This design was run with a modified .lib file in place of the original IHP SG13G2 PDK's. Gate delays, capacitances and power were changed (see the excerpt below), so these are not the results of the original IHP SG13G2. The PDK's .lef, .gds and wire RC files are unchanged.

## config.mk

```make
export PLATFORM = ihp-sg13g2
export DESIGN_NAME = partial_phase_sweeper
export DESIGN_NICKNAME = d
export VERILOG_FILES = /design/src/rtl/partial_phase_sweeper.sv
export SDC_FILE = /design/constraint.sdc
export NUM_CORES = 2
export LEC_CHECK = 0
export BUFFER_PORTS_ARGS = -buffer_cell sg13g2_buf_2
export CORE_ASPECT_RATIO = 0.8
export CORE_UTILIZATION = 67
export CTS_CLUSTER_DIAMETER = 120
export DETAILED_ROUTE_END_ITERATION = 10
export LIB_FILES = /design/modified/sg13g2_stdcell_typ_1p20V_25C.lib
export PLACE_DENSITY = 0.88
export SLEW_MARGIN = 20
export SYNTH_ARGS = -nofsm -noshare
export SYNTH_HDL_FRONTEND = slang
export SYNTH_SLANG_ARGS = --single-unit
```

## constraint.sdc

```tcl
create_clock -name clk -period 9.5 [get_ports clk]
set_input_delay 2.375 -clock clk [delete_from_list [all_inputs] [get_ports clk]]
set_output_delay 2.375 -clock clk [all_outputs]
set_load 0.01 [all_outputs]
```

## src/rtl/partial_phase_sweeper.sv

```systemverilog
// Phase accumulator bank: sweeps every partial once per sample tick, streaming
// pre-increment phases and writing back the advanced phase; host config is taken only when idle.
module partial_phase_sweeper #(
    parameter int unsigned PHASE_WIDTH  = 24,
    parameter int unsigned NUM_PARTIALS = 64,
    localparam int unsigned IW = (NUM_PARTIALS > 1) ? $clog2(NUM_PARTIALS) : 1
) (
    input  logic                   clk,
    input  logic                   rst,
    input  logic                   sample_tick,
    input  logic                   cfg_we,
    input  logic [IW-1:0]          cfg_addr,
    input  logic [PHASE_WIDTH-1:0] cfg_incr,
    input  logic                   cfg_zero_phase,
    output logic                   cfg_ready,
    output logic                   busy,
    output logic                   phase_valid,
    output logic [PHASE_WIDTH-1:0] phase_out,
    output logic [IW-1:0]          partial_idx,
    output logic                   phase_last,
    output logic                   overrun
);

    localparam logic [IW-1:0] LAST_IDX = IW'(NUM_PARTIALS - 1);

    typedef enum logic [1:0] {
        ST_CLEAR,
        ST_IDLE,
        ST_SWEEP
    } state_t;

    state_t state, state_next;
    logic [IW-1:0] idx, idx_next;

    logic [PHASE_WIDTH-1:0] incr_ram  [NUM_PARTIALS];
    logic [PHASE_WIDTH-1:0] phase_ram [NUM_PARTIALS];

    logic                   incr_we, phase_we;
    logic [IW-1:0]          wr_addr;
    logic [PHASE_WIDTH-1:0] incr_wdata, phase_wdata;

    logic                   valid_next, last_next, overrun_next;
    logic [PHASE_WIDTH-1:0] phase_next;
    logic [IW-1:0]          pidx_next;

    // Next-state, RAM write port and output next-values
    always_comb begin
        state_next   = state;
        idx_next     = idx;
        incr_we      = 1'b0;
        phase_we     = 1'b0;
        wr_addr      = idx;
        incr_wdata   = '0;
        phase_wdata  = '0;
        valid_next   = 1'b0;
        last_next    = 1'b0;
        overrun_next = 1'b0;
        phase_next   = phase_out;
        pidx_next    = partial_idx;

        case (state)
            ST_CLEAR: begin
                incr_we      = 1'b1;
                phase_we     = 1'b1;
                overrun_next = sample_tick;
                if (idx == LAST_IDX) begin
                    state_next = ST_IDLE;
                    idx_next   = '0;
                end else begin
                    idx_next = idx + IW'(1);
                end
            end
            ST_IDLE: begin
                if (cfg_we) begin
                    wr_addr    = cfg_addr;
                    incr_we    = 1'b1;
                    incr_wdata = cfg_incr;
                    phase_we   = cfg_zero_phase;
                end
                if (sample_tick) begin
                    state_next = ST_SWEEP;
                    idx_next   = '0;
                end
            end
            ST_SWEEP: begin
                phase_we     = 1'b1;
                phase_wdata  = phase_ram[idx] + incr_ram[idx];
                valid_next   = 1'b1;
                last_next    = (idx == LAST_IDX);
                phase_next   = phase_ram[idx];
                pidx_next    = idx;
                overrun_next = sample_tick;
                if (idx == LAST_IDX) begin
                    state_next = ST_IDLE;
                    idx_next   = '0;
                end else begin
                    idx_next = idx + IW'(1);
                end
            end
            default: begin
                state_next = ST_CLEAR;
                idx_next   = '0;
            end
        endcase
    end

    always_ff @(posedge clk) begin
        if (rst) begin
            state       <= ST_CLEAR;
            idx         <= '0;
            busy        <= 1'b1;
            cfg_ready   <= 1'b0;
            phase_valid <= 1'b0;
            phase_last  <= 1'b0;
            overrun     <= 1'b0;
            phase_out   <= '0;
            partial_idx <= '0;
        end else begin
            state       <= state_next;
            idx         <= idx_next;
            busy        <= (state_next != ST_IDLE);
            cfg_ready   <= (state_next == ST_IDLE);
            phase_valid <= valid_next;
            phase_last  <= last_next;
            overrun     <= overrun_next;
            phase_out   <= phase_next;
            partial_idx <= pidx_next;
        end
    end

    // Distributed RAMs; contents are re-zeroed by the CLEAR walk rather than by reset
    always_ff @(posedge clk) begin
        if (incr_we) begin
            incr_ram[wr_addr] <= incr_wdata;
        end
        if (phase_we) begin
            phase_ram[wr_addr] <= phase_wdata;
        end
    end

endmodule

```

## ihp-sg13g2_excerpts/config.mk

```make
# Some lines of ihp-sg13g2/config.mk
# A value set with ?= is a default, which the design's own settings replace.
export DONT_USE_CELLS += \
sg13g2_lgcp_1 \
sg13g2_sighold \
sg13g2_slgcp_1 \
sg13g2_dfrbp_2
export IO_PLACER_V ?= Metal2
export IO_PLACER_H ?= Metal3
export MIN_ROUTING_LAYER    ?= Metal2
export MAX_ROUTING_LAYER    ?= Metal5
```

## ihp-sg13g2_excerpts/tech.lef

```lef
# Some lines of ihp-sg13g2/lef/sg13g2_tech.lef
LAYER Metal1
  TYPE ROUTING ;
  DIRECTION HORIZONTAL ;
  PITCH 0.42 ;
  WIDTH 0.16 ;
END Metal1
LAYER Metal2
  TYPE ROUTING ;
  DIRECTION VERTICAL ;
  PITCH 0.48 ;
  WIDTH 0.20 ;
END Metal2
LAYER Metal3
  TYPE ROUTING ;
  DIRECTION HORIZONTAL ;
  PITCH 0.42 ;
  WIDTH 0.20 ;
END Metal3
LAYER Metal4
  TYPE ROUTING ;
  DIRECTION VERTICAL ;
  PITCH 0.48 ;
  WIDTH 0.20 ;
END Metal4
LAYER Metal5
  TYPE ROUTING ;
  DIRECTION HORIZONTAL ;
  PITCH 0.42 ;
  WIDTH 0.20 ;
END Metal5
# Some lines of ihp-sg13g2/lef/sg13g2_stdcell.lef
SITE CoreSite
  CLASS CORE ;
  SIZE 0.48 BY 3.78 ;
END CoreSite
```

## ihp-sg13g2_excerpts/setRC.tcl

```tcl
# Some lines of ihp-sg13g2/setRC.tcl
# kohm/um and pF/um, for estimates until the routed wires are extracted.
set_layer_rc -layer Metal2 -resistance 2.53519E-03 -capacitance 1.69121E-04
set_layer_rc -layer Metal3 -resistance 1.54329E-03 -capacitance 1.82832E-04
set_layer_rc -layer Metal4 -resistance 6.31424E-04 -capacitance 1.66454E-04
set_layer_rc -layer Metal5 -resistance 6.84051E-04 -capacitance 8.57431E-05
set_wire_rc -signal -resistance 2.07259E-03 -capacitance 1.73072E-04
set_wire_rc -clock -resistance 2.48603E-03 -capacitance 1.44812E-04
```

## ihp-sg13g2_excerpts/modified/cells.lib

```liberty
/* Modified .lib (not the original IHP SG13G2 values) */
/* An excerpt, not the whole library; the values are the modified ones that the flow read. It holds,
   for a selection of cell families, the type with the most total area after synthesis. It also
   covers part of the worst setup path after layout. Delay tables are given for some arcs of that
   path, cut to the rows and columns near its slews and loads. Of an arc's conditions, only those
   that set its delay on the path are kept. The other tables are samples, cut to their first index
   points. Other cells, attributes and tables are omitted. */
/* /design/modified/sg13g2_stdcell_typ_1p20V_25C.lib (modified) */
library (sg13g2_stdcell_typ_1p20V_25C) {
  delay_model : table_lookup;
  capacitive_load_unit (1,pf);
  leakage_power_unit : "1pW";
  time_unit : "1ns";
  voltage_unit : "1V";
  nom_voltage : 1.2;
  power_lut_template (POWER_7x7ds1) {
    variable_1 : input_transition_time;
    variable_2 : total_output_net_capacitance;
  }
  lu_table_template (TIMING_DELAY_7x7ds1) {
    variable_1 : input_net_transition;
    variable_2 : total_output_net_capacitance;
  }
  power_lut_template (passive_POWER_7x1ds1) {
    variable_1 : input_transition_time;
  }
  cell (sg13g2_a221oi_1) {
    area : 14.5152;
    pin (Y) {
      direction : "output";
      function : "!((A1*A2)+(B1*B2)+C1)";
      timing () {
        related_pin : "A1";
        timing_sense : negative_unate;
        timing_type : combinational;
        when : "(A2 * !B1 * !B2 * !C1)";
        cell_fall (TIMING_DELAY_7x7ds1) {
          index_1 ("0.0186, 0.0966");
          index_2 ("0.001, 0.0234");
          values ( \
            "0.0569554, 0.168055", \
            "0.0970481, 0.214811" \
          );
        }
      }
    }
    pin (A1) {
      direction : "input";
      capacitance : 0.00418284;
    }
    pin (A2) {
      direction : "input";
      capacitance : 0.00423348;
    }
    pin (B1) {
      direction : "input";
      capacitance : 0.00412359;
    }
    pin (B2) {
      direction : "input";
      capacitance : 0.00425903;
    }
    pin (C1) {
      direction : "input";
      capacitance : 0.00402682;
    }
  }
  cell (sg13g2_a22oi_1) {
    area : 10.8486;
    cell_leakage_power : 272.175;
    pin (Y) {
      direction : "output";
      function : "!((A1*A2)+(B1*B2))";
    }
    pin (A1) {
      direction : "input";
      capacitance : 0.00437609;
    }
    pin (A2) {
      direction : "input";
      capacitance : 0.00436492;
    }
    pin (B1) {
      direction : "input";
      capacitance : 0.0042834;
    }
    pin (B2) {
      direction : "input";
      capacitance : 0.0042517;
    }
  }
  cell (sg13g2_and2_1) {
    area : 9.072;
    cell_leakage_power : 216.048;
    pin (X) {
      direction : "output";
      function : "(A*B)";
    }
    pin (A) {
      direction : "input";
      capacitance : 0.00266969;
    }
    pin (B) {
      direction : "input";
      capacitance : 0.00266293;
    }
  }
  cell (sg13g2_and3_2) {
    area : 12.7008;
    pin (X) {
      direction : "output";
      function : "(A*B*C)";
      timing () {
        related_pin : "A";
        timing_sense : positive_unate;
        timing_type : combinational;
        cell_rise (TIMING_DELAY_7x7ds1) {
          index_1 ("0.3294, 0.6408");
          index_2 ("0.001, 0.0468, 0.078");
          values ( \
            "0.289595, 0.416305, 0.477841", \
            "0.370805, 0.507809, 0.568725" \
          );
        }
      }
    }
    pin (A) {
      direction : "input";
      capacitance : 0.00268218;
    }
    pin (B) {
      direction : "input";
      capacitance : 0.00265016;
    }
    pin (C) {
      direction : "input";
      capacitance : 0.00265423;
    }
  }
  cell (sg13g2_buf_1) {
    area : 7.2576;
    cell_leakage_power : 200.777;
    pin (X) {
      direction : "output";
      function : "A";
    }
    pin (A) {
      direction : "input";
      capacitance : 0.0026708;
    }
  }
  cell (sg13g2_buf_2) {
    area : 9.072;
    pin (X) {
      direction : "output";
      function : "A";
      timing () {
        related_pin : "A";
        timing_sense : positive_unate;
        timing_type : combinational;
        cell_rise (TIMING_DELAY_7x7ds1) {
          index_1 ("0.174, 0.3294, 0.6408, 1.263");
          index_2 ("0.001, 0.0468, 0.078");
          values ( \
            "0.129506, 0.209472, 0.257634", \
            "0.168071, 0.252689, 0.300067", \
            "0.221031, 0.316524, 0.363405", \
            "0.292699, 0.405308, 0.453104" \
          );
        }
      }
    }
    pin (A) {
      direction : "input";
      capacitance : 0.00309073;
    }
  }
  cell (sg13g2_dfrbpq_1) {
    area : 48.9888;
    cell_leakage_power : 684.091;
    pin (Q) {
      direction : "output";
      function : "IQ";
      timing () {
        related_pin : "CLK";
        timing_sense : non_unate;
        timing_type : rising_edge;
        cell_rise (TIMING_DELAY_7x7ds1) {
          index_1 ("0.0186, 0.0966, 0.174");
          index_2 ("0.039, 0.0648");
          values ( \
            "0.407903, 0.518583", \
            "0.466826, 0.576955", \
            "0.506153, 0.616265" \
          );
        }
      }
    }
    pin (CLK) {
      direction : "input";
      capacitance : 0.00282507;
      internal_power () {
        rise_power (passive_POWER_7x1ds1) {
          index_1 ("0.0186, 0.0966, 0.174");
          values ( \
            "0.0181168, 0.0174832, 0.0175265" \
          );
        }
      }
    }
    pin (D) {
      direction : "input";
      capacitance : 0.00144801;
    }
    pin (RESET_B) {
      direction : "input";
      capacitance : 0.00518839;
    }
    ff (IQ,IQN) {
      clear : "RESET_B'";
      clocked_on : "CLK";
      next_state : "D";
    }
  }
  cell (sg13g2_inv_1) {
    area : 5.4432;
    cell_leakage_power : 127.266;
    pin (Y) {
      direction : "output";
      function : "!(A)";
      timing () {
        related_pin : "A";
        timing_sense : negative_unate;
        timing_type : combinational;
        cell_rise (TIMING_DELAY_7x7ds1) {
          index_1 ("0.0186, 0.0966");
          index_2 ("0.001, 0.0234");
          values ( \
            "0.0226212, 0.0933866", \
            "0.0438167, 0.140117" \
          );
        }
      }
    }
    pin (A) {
      direction : "input";
      capacitance : 0.00332624;
    }
  }
  cell (sg13g2_mux2_1) {
    area : 18.144;
    pin (X) {
      direction : "output";
      function : "(!S*A0)+(S*A1)";
      timing () {
        related_pin : "A1";
        timing_sense : positive_unate;
        timing_type : combinational;
        cell_rise (TIMING_DELAY_7x7ds1) {
          index_1 ("0.174, 0.3294");
          index_2 ("0.001, 0.0234");
          values ( \
            "0.143125, 0.229002", \
            "0.177764, 0.269662" \
          );
        }
      }
    }
    pin (A0) {
      direction : "input";
      capacitance : 0.00339227;
    }
    pin (A1) {
      direction : "input";
      capacitance : 0.00351922;
    }
    pin (S) {
      direction : "input";
      capacitance : 0.00616138;
    }
  }
  cell (sg13g2_mux4_1) {
    area : 38.1024;
    cell_leakage_power : 609.117;
    pin (X) {
      direction : "output";
      function : "(A0*(!S0*!S1))+(A1*(S0*!S1))+(A2*(!S0*S1))+(A3*(S0*S1))";
      internal_power () {
        related_pin : "S1";
        rise_power (POWER_7x7ds1) {
          index_1 ("0.0186, 0.0966");
          index_2 ("0.001, 0.0234");
          values ( \
            "0.00795702, 0.00827717", \
            "0.00827096, 0.00865873" \
          );
        }
      }
    }
    pin (A0) {
      direction : "input";
      capacitance : 0.00339453;
    }
    pin (A1) {
      direction : "input";
      capacitance : 0.00336688;
    }
    pin (A2) {
      direction : "input";
      capacitance : 0.00339288;
    }
    pin (A3) {
      direction : "input";
      capacitance : 0.00346823;
    }
    pin (S0) {
      direction : "input";
      capacitance : 0.0100635;
    }
    pin (S1) {
      direction : "input";
      capacitance : 0.00612202;
    }
  }
  cell (sg13g2_nand2_1) {
    area : 7.2576;
    cell_leakage_power : 136.493;
    pin (Y) {
      direction : "output";
      function : "!(A*B)";
    }
    pin (A) {
      direction : "input";
      capacitance : 0.00285707;
    }
    pin (B) {
      direction : "input";
      capacitance : 0.00294834;
    }
  }
  cell (sg13g2_nand4_1) {
    area : 10.8864;
    pin (Y) {
      direction : "output";
      function : "!(A*B*C*D)";
      timing () {
        related_pin : "D";
        timing_sense : negative_unate;
        timing_type : combinational;
        cell_rise (TIMING_DELAY_7x7ds1) {
          index_1 ("0.174, 0.3294, 0.6408");
          index_2 ("0.0234, 0.039, 0.0648");
          values ( \
            "0.156953, 0.199146, 0.263541", \
            "0.207485, 0.259069, 0.332526", \
            "0.281846, 0.350722, 0.445333" \
          );
        }
      }
    }
    pin (A) {
      direction : "input";
      capacitance : 0.00284232;
    }
    pin (B) {
      direction : "input";
      capacitance : 0.00298024;
    }
    pin (C) {
      direction : "input";
      capacitance : 0.00299878;
    }
    pin (D) {
      direction : "input";
      capacitance : 0.00296935;
    }
  }
  cell (sg13g2_nor2_1) {
    area : 7.2576;
    cell_leakage_power : 121.068;
    pin (Y) {
      direction : "output";
      function : "!(A+B)";
      timing () {
        related_pin : "A";
        timing_sense : negative_unate;
        timing_type : combinational;
        cell_rise (TIMING_DELAY_7x7ds1) {
          index_1 ("0.0186, 0.0966, 0.174");
          index_2 ("0.001, 0.0234, 0.039");
          values ( \
            "0.0453037, 0.18675, 0.283712", \
            "0.0708594, 0.220363, 0.317651", \
            "0.0847454, 0.249692, 0.34822" \
          );
        }
      }
    }
    pin (A) {
      direction : "input";
      capacitance : 0.00301027;
    }
    pin (B) {
      direction : "input";
      capacitance : 0.00288987;
    }
  }
  cell (sg13g2_o21ai_1) {
    area : 9.072;
    cell_leakage_power : 160.833;
    pin (Y) {
      direction : "output";
      function : "!((A1+A2)*B1)";
      timing () {
        related_pin : "B1";
        timing_sense : negative_unate;
        timing_type : combinational;
        when : "(!A1 * A2)";
        cell_rise (TIMING_DELAY_7x7ds1) {
          index_1 ("0.6408, 1.263");
          index_2 ("0.001, 0.0234");
          values ( \
            "0.142174, 0.449719", \
            "0.185457, 0.611706" \
          );
        }
      }
      internal_power () {
        related_pin : "B1";
        rise_power (POWER_7x7ds1) {
          index_1 ("0.0186, 0.0966, 0.174");
          index_2 ("0.001, 0.0234, 0.039");
          values ( \
            "0.00182971, 0.00238457, 0.00237633", \
            "0.00166401, 0.00212956, 0.00217166", \
            "0.00182421, 0.00197327, 0.00212059" \
          );
        }
      }
    }
    pin (A1) {
      direction : "input";
      capacitance : 0.00380985;
    }
    pin (A2) {
      direction : "input";
      capacitance : 0.00377488;
    }
    pin (B1) {
      direction : "input";
      capacitance : 0.00362688;
    }
  }
  cell (sg13g2_or3_2) {
    area : 14.5152;
    pin (X) {
      direction : "output";
      function : "(A+B+C)";
      timing () {
        related_pin : "A";
        timing_sense : positive_unate;
        timing_type : combinational;
        cell_fall (TIMING_DELAY_7x7ds1) {
          index_1 ("0.0966, 0.174, 0.3294");
          index_2 ("0.001, 0.0468, 0.078");
          values ( \
            "0.264361, 0.38854, 0.444188", \
            "0.292003, 0.416636, 0.472348", \
            "0.33572, 0.463873, 0.520558" \
          );
        }
      }
    }
    pin (A) {
      direction : "input";
      capacitance : 0.0029994;
    }
    pin (B) {
      direction : "input";
      capacitance : 0.00292499;
    }
    pin (C) {
      direction : "input";
      capacitance : 0.00278018;
    }
  }
  cell (sg13g2_or4_1) {
    area : 14.5152;
    cell_leakage_power : 273.04;
    pin (X) {
      direction : "output";
      function : "(A+B+C+D)";
    }
    pin (A) {
      direction : "input";
      capacitance : 0.00300191;
    }
    pin (B) {
      direction : "input";
      capacitance : 0.00289669;
    }
    pin (C) {
      direction : "input";
      capacitance : 0.00285869;
    }
    pin (D) {
      direction : "input";
      capacitance : 0.00276346;
    }
  }
  cell (sg13g2_tiehi) {
    area : 7.2576;
    cell_leakage_power : 78.9699;
    pin (L_HI) {
      direction : "output";
      function : "1";
    }
  }
  cell (sg13g2_xnor2_1) {
    area : 14.5152;
    cell_leakage_power : 395.377;
    pin (Y) {
      direction : "output";
      function : "!(A^B)";
      timing () {
        related_pin : "A";
        timing_sense : non_unate;
        timing_type : combinational;
        cell_rise (TIMING_DELAY_7x7ds1) {
          index_1 ("0.0186, 0.0966");
          index_2 ("0.001, 0.0234");
          values ( \
            "0.0543961, 0.186415", \
            "0.0819378, 0.218583" \
          );
        }
      }
    }
    pin (A) {
      direction : "input";
      capacitance : 0.00545314;
    }
    pin (B) {
      direction : "input";
      capacitance : 0.00493566;
    }
  }
}
```

(results with the modified .lib)
# == The excerpt's cells in the synthesized netlist ==
# synth_cells_by_type
lib_cell,n,area_um2
dfrbpq_1,3120,152845.1
mux4_1,840,32006.0
mux2_1,1622,29429.6
o21ai_1,1795,16284.2
nand2_1,1835,13317.7
buf_1,917,6655.2
nor2_1,232,1683.8
buf_2,140,1270.1
a22oi_1,101,1095.7
and2_1,92,834.6
xnor2_1,31,450.0
a221oi_1,25,362.9
or4_1,11,159.7
nand4_1,14,152.4
inv_1,23,125.2
or3_2,1,14.5
and3_2,1,12.7
tiehi,1,7.3
other types (25),578,9855.8
all cells,11379,266562.4

# == Worst setup path after layout, arc by arc ==
# With extracted wires. A load is pins plus wire; the timer also models wire resistance, so a delay can differ from the table's value at that load.
# layout_path_start
path_type,flip-flop to flip-flop
launch_clock_arrival_ns,0.5466
# layout_arcs
lib_cell,pins,edge_in_out,input_wire_delay_ns,in_slew_ns,load_pF,arc_delay_ns
dfrbpq_1,CLK -> Q,rise -> rise,0.0000,0.0271,0.0576,0.4932
buf_1,A -> X,rise -> rise,0.0023,0.3660,0.0603,0.3411
buf_1,A -> X,rise -> rise,0.0013,0.2754,0.1030,0.4485
buf_1,A -> X,rise -> rise,0.0057,0.4619,0.0998,0.4762
buf_1,A -> X,rise -> rise,0.0034,0.4494,0.0667,0.3735
buf_1,A -> X,rise -> rise,0.0022,0.3037,0.0734,0.3686
mux4_1,S1 -> X,rise -> fall,0.0026,0.3329,0.0067,0.2375
mux2_1,A0 -> X,fall -> fall,0.0001,0.0593,0.0175,0.1873
o21ai_1,A2 -> Y,fall -> rise,0.0004,0.0868,0.0214,0.3193
o21ai_1,B1 -> Y,rise -> fall,0.0006,0.4102,0.0197,0.3269
nand4_1,D -> Y,fall -> rise,0.0006,0.2816,0.0453,0.2569
or2_1,B -> X,rise -> rise,0.0021,0.2083,0.0198,0.2330
nand2_1,B -> Y,rise -> fall,0.0004,0.1284,0.0081,0.0878
o21ai_1,A2 -> Y,fall -> rise,0.0001,0.0582,0.0124,0.2124
nand4_1,D -> Y,rise -> fall,0.0002,0.2222,0.0686,0.5923
o21ai_1,B1 -> Y,fall -> rise,0.0052,0.6595,0.0226,0.4434
and3_2,A -> X,rise -> rise,0.0002,0.3623,0.0161,0.3403
a221oi_1,A1 -> Y,rise -> fall,0.0003,0.0898,0.0189,0.1872
or3_2,A -> X,fall -> fall,0.0002,0.1758,0.0112,0.3202
a21oi_2,A1 -> Y,fall -> rise,0.0001,0.0733,0.0598,0.2635
buf_2,A -> X,rise -> rise,0.0042,0.3310,0.0395,0.2389
buf_1,A -> X,rise -> rise,0.0007,0.1048,0.0450,0.2324
buf_1,A -> X,rise -> rise,0.0018,0.2072,0.0405,0.2477
buf_1,A -> X,rise -> rise,0.0002,0.1876,0.0388,0.2379
mux2_1,A1 -> X,rise -> rise,0.0004,0.1800,0.0068,0.1667
# layout_path_end
arrival_time_ns,8.2149
required_ns,9.8590
path_slack_ns,1.6441

(results with the modified .lib)
==> flow_metrics.py <==
metrics = {
    "synthesis": {
        "ys_seq_elements": 3120,
        "synth.lib_cells_used.distinct": 43,
        "synthMuxAreaShare": 0.231,
        "syn_area_per_cell_um2": 23.4,
        "synthXorXnorAreaFrac": 0.00223,
        "synthCells": 11400,
        "yosys_warnings": 1,
        "yosys_most_used_dff": "dfrbpq_1",
        "synth-simple-area-share": 0.0672,
        "synth_compound_area_frac": 0.0707,
        "netlist_area_um2": 267000,
        "synth_comb_area_leader": "multiplexers",
        "ys_seq_area_frac": 0.573,
    },
    "routing": {
        "postRouteAntennaNets": 0,
        "firstDrtPassIters": 6,
        "maxUsedRoutingLayer": "Metal5",
        "dr_wl_metal3_um": 277000,
        "dr_wl_metal4_um": 75800,
        "wl_per_cell_um": 44.2,
        "drc": 0,
        "wirelength_um": 676000,
        "drtIter0Drc": 11800,
        "metal2_length_um": 317000,
        "vias": 111000,
        "vias_per_cell": 7.29,
    },
    "cts": {
        "clock_latency_ns": 0.56,
        "cts_setup_buffers": 0,
        "cts.path.max_buffers": 4,
        "cts_resized": 0,
        "cts_sinks": 3120,
        "cts_hold_buf": 0,
        "cts_buffers": 464,
        "cts_tree": "done",
        "cts-root-buf": "buf_16",
        "clk_transition_reported_paths_ns": 0.03,
        "cts-htree-levels": 6,
    },
    "setup_path": {
        "cp_common_cell": "buf_1",
        "cp_top_family": "buffers and inverters",
        "critPathArrivalTime_ns": 8.21,
        "slowest_stage": "nand4_1",
        "end_kind": "flop",
        "cp_max_fo": 8,
        "critical_path_buf_inv_count": 9,
        "critical_path_required_ns": 9.86,
        "startpoint_type": "flop",
        "slowest_delay_ns": 0.59,
        "crit_path_cell_trace": "buf_1 > buf_1 > buf_1 > buf_1 > buf_1 > mux4_1 > mux2_1 > o21ai_1 > o21ai_1 > nand4_1 > or2_1 > nand2_1 > o21ai_1 > nand4_1 > o21ai_1 > and3_2 > a221oi_1 > or3_2 > a21oi_2 > buf_2 > buf_1 > buf_1 > buf_1 > mux2_1",
        "worst-setup-path-type": "flop to flop",
    },
    "placement": {
        "globalplace.congestion": 0.548,
        "io_buffers": 69,
        "place_hpwl_um": 468000,
        "placed_cells": 14800,
        "pre_cts_ws_ns": 2.22,
    },
    "grt": {
        "grt_antenna_before_repair": 9,
        "grt_max_degree": 9,
        "grt.total_usage": 0.188,
        "grt_pass1_wl_um": 957000,
        "grt_pass1_vias": 107000,
        "grt_overflow": 0,
    },
    "timing": {
        "period_share": 0.827,
        "setup_tns_ns": 0,
        "finalHoldViolations": 0,
        "setup_ws_ns": 1.64,
        "setup_viol": 0,
        "skew_ns": 0.0236,
        "fin_crit_ns": 7.86,
        "hold_ws_ns": 0.418,
        "drv_fanout": 1,
        "rsz0062_at_grt": "no",
        "max_freq_mhz": 127,
        "maxSlewViolCount": 0,
        "relSlewSlack": 0.458,
        "tightest_slew_ns": 1.36,
    },
    "floorplanning": {
        "fp.dieH_um": 599,
        "core_region_area_um2": 394000,
        "ioPinCount": 70,
        "fp.dieW_um": 740,
        "start_util": 0.676,
        "tap_cells": 0,
        "rows": 148,
        "fp.dieArea_um2": 444000,
    },
    "final_layout": {
        "final_core_util": 0.785,
        "layout_common_cells": "dfrbpq_1 (3,120), tiehi (3,120), nand2_1 (1,835), o21ai_1 (1,795), mux2_1 (1,622)",
        "layout-drive-gt1-share": 0.0413,
        "nNetsFinal": 15300,
        "syn_to_final_growth_pct": 16.1,
        "final_cells": 15300,
        "nFillCells": 12700,
    },
    "power_and_ir_drop": {
        "vdd_drop_max_mv": 7.33,
        "p_leak_nw": 10900,
        "p_per_area_nw_per_um2": 143,
    },
    "min_path": {
        "min_path_type": "flop to flop",
        "hold_path_startpoint": "incr_ram[26][21]",
    },
    "run": {
        "maxCapViolCount": 0,
    },
    "outcome": {
        "violations": "max-fanout violations",
        "status": "finished, violations left",
    },
}
==> worst min-delay path, delay by kind of cell, from the launching register on <==
kind | cells | cell delay [ns]
simple gates | 1 | 0.04
flops | 1 | 0.27
compound gates | 1 | 0.05
==> cell type report <==
class / count / area [um^2] / area share
Antenna cell: 4 / 21.8 / 0.0000703
Clock buffer: 514 / 23300 / 0.0753
Clock inverter: 1 / 7.26 / 0.0000234
Inverter: 26 / 158 / 0.000510
Multi-Input combinational cell: 6902 / 98900 / 0.319
Sequential cell: 3120 / 153000 / 0.494
Tie cell: 3120 / 22600 / 0.0732
Timing Repair Buffer: 1582 / 11700 / 0.0377
==> logic make-up (layout without fill, tap and decap cells) <==
family                    count (synthesis)  after routing
DFF                                    3120           3120
muxes                                  2466           2466
and+or+nand+nor                        2358           2358
AOI/OAI and AO/OA                      2037           2037
buffers and inverters                  1356           2123
xor gates and xnor gates                 41             41
other                                     1           3124
==> per-stage QoR <==
step	total power, mW	cell area [um^2]
6_report	44.2	310000
5_1_grt	44.5	310000
4_1_cts	43.9	310000
3_5_place_dp	30.4	286000
3_3_place_gp	30.4	286000
2_1_floorplan	30.4	289000
==> metal layers <==
layer / GRT usage / vias to the layer above
Metal1: - / 48400
Metal2: 0.453 / 54300
Metal3: 0.280 / 8206
Metal4: 0.0312 / 353
Metal5: 0.00299 / -
==> where the power goes <==
group | internal, mW | switching [mW] | total [mW]
Combinational | 0.495 | 0.536 | 1.03
Clock | 9.49 | 4.44 | 13.9
Sequential | 29.2 | 0.00972 | 29.2
Total | 39.2 | 4.99 | 44.2
==> flip-flops by register name (all words and copies together) (netlist names), 2 cells and up, named ones only <==
register,count
phase_ram,1536
partial_idx,6
state,2
phase_out,24
idx,6
incr_ram,1536
==> Yosys cell counts (7+ instances only) <==
library cell / number / area [um^2]
and2_1: 92 / 835
nor3_1: 23 / 209
nand2_1: 1835 / 13300
or4_1: 11 / 160
inv_1: 23 / 125
mux2_1: 1622 / 29400
buf_8: 135 / 3180
nand3_1: 31 / 281
a21o_1: 8 / 102
buf_1: 917 / 6660
o21ai_1: 1795 / 16300
mux4_1: 840 / 32000
nor2_1: 232 / 1680
and3_1: 7 / 88.9
buf_2: 140 / 1270
xnor2_1: 31 / 450
a221oi_1: 25 / 363
nor4_1: 7 / 76.2
buf_16: 51 / 2310
nand4_1: 14 / 152
a22oi_1: 101 / 1100
xor2_1: 10 / 145
a21oi_1: 103 / 934
dfrbpq_1: 3120 / 153000
nand2b_1: 48 / 435
nand3b_1: 9 / 114
nor2b_1: 18 / 163
buf_4: 87 / 1260
or2_1: 14 / 127
==> path summary, 6_finish.rpt <==
check,endpoint,slack [ns],cells after the start
setup / recovery,phase_ram[61][22],1.64,24
hold / removal,incr_ram[26][21],0.42,2
setup reg to reg,phase_ram[61][22],1.64,24
hold reg to reg,incr_ram[26][21],0.42,2
(Power assumes the default switching activity.)
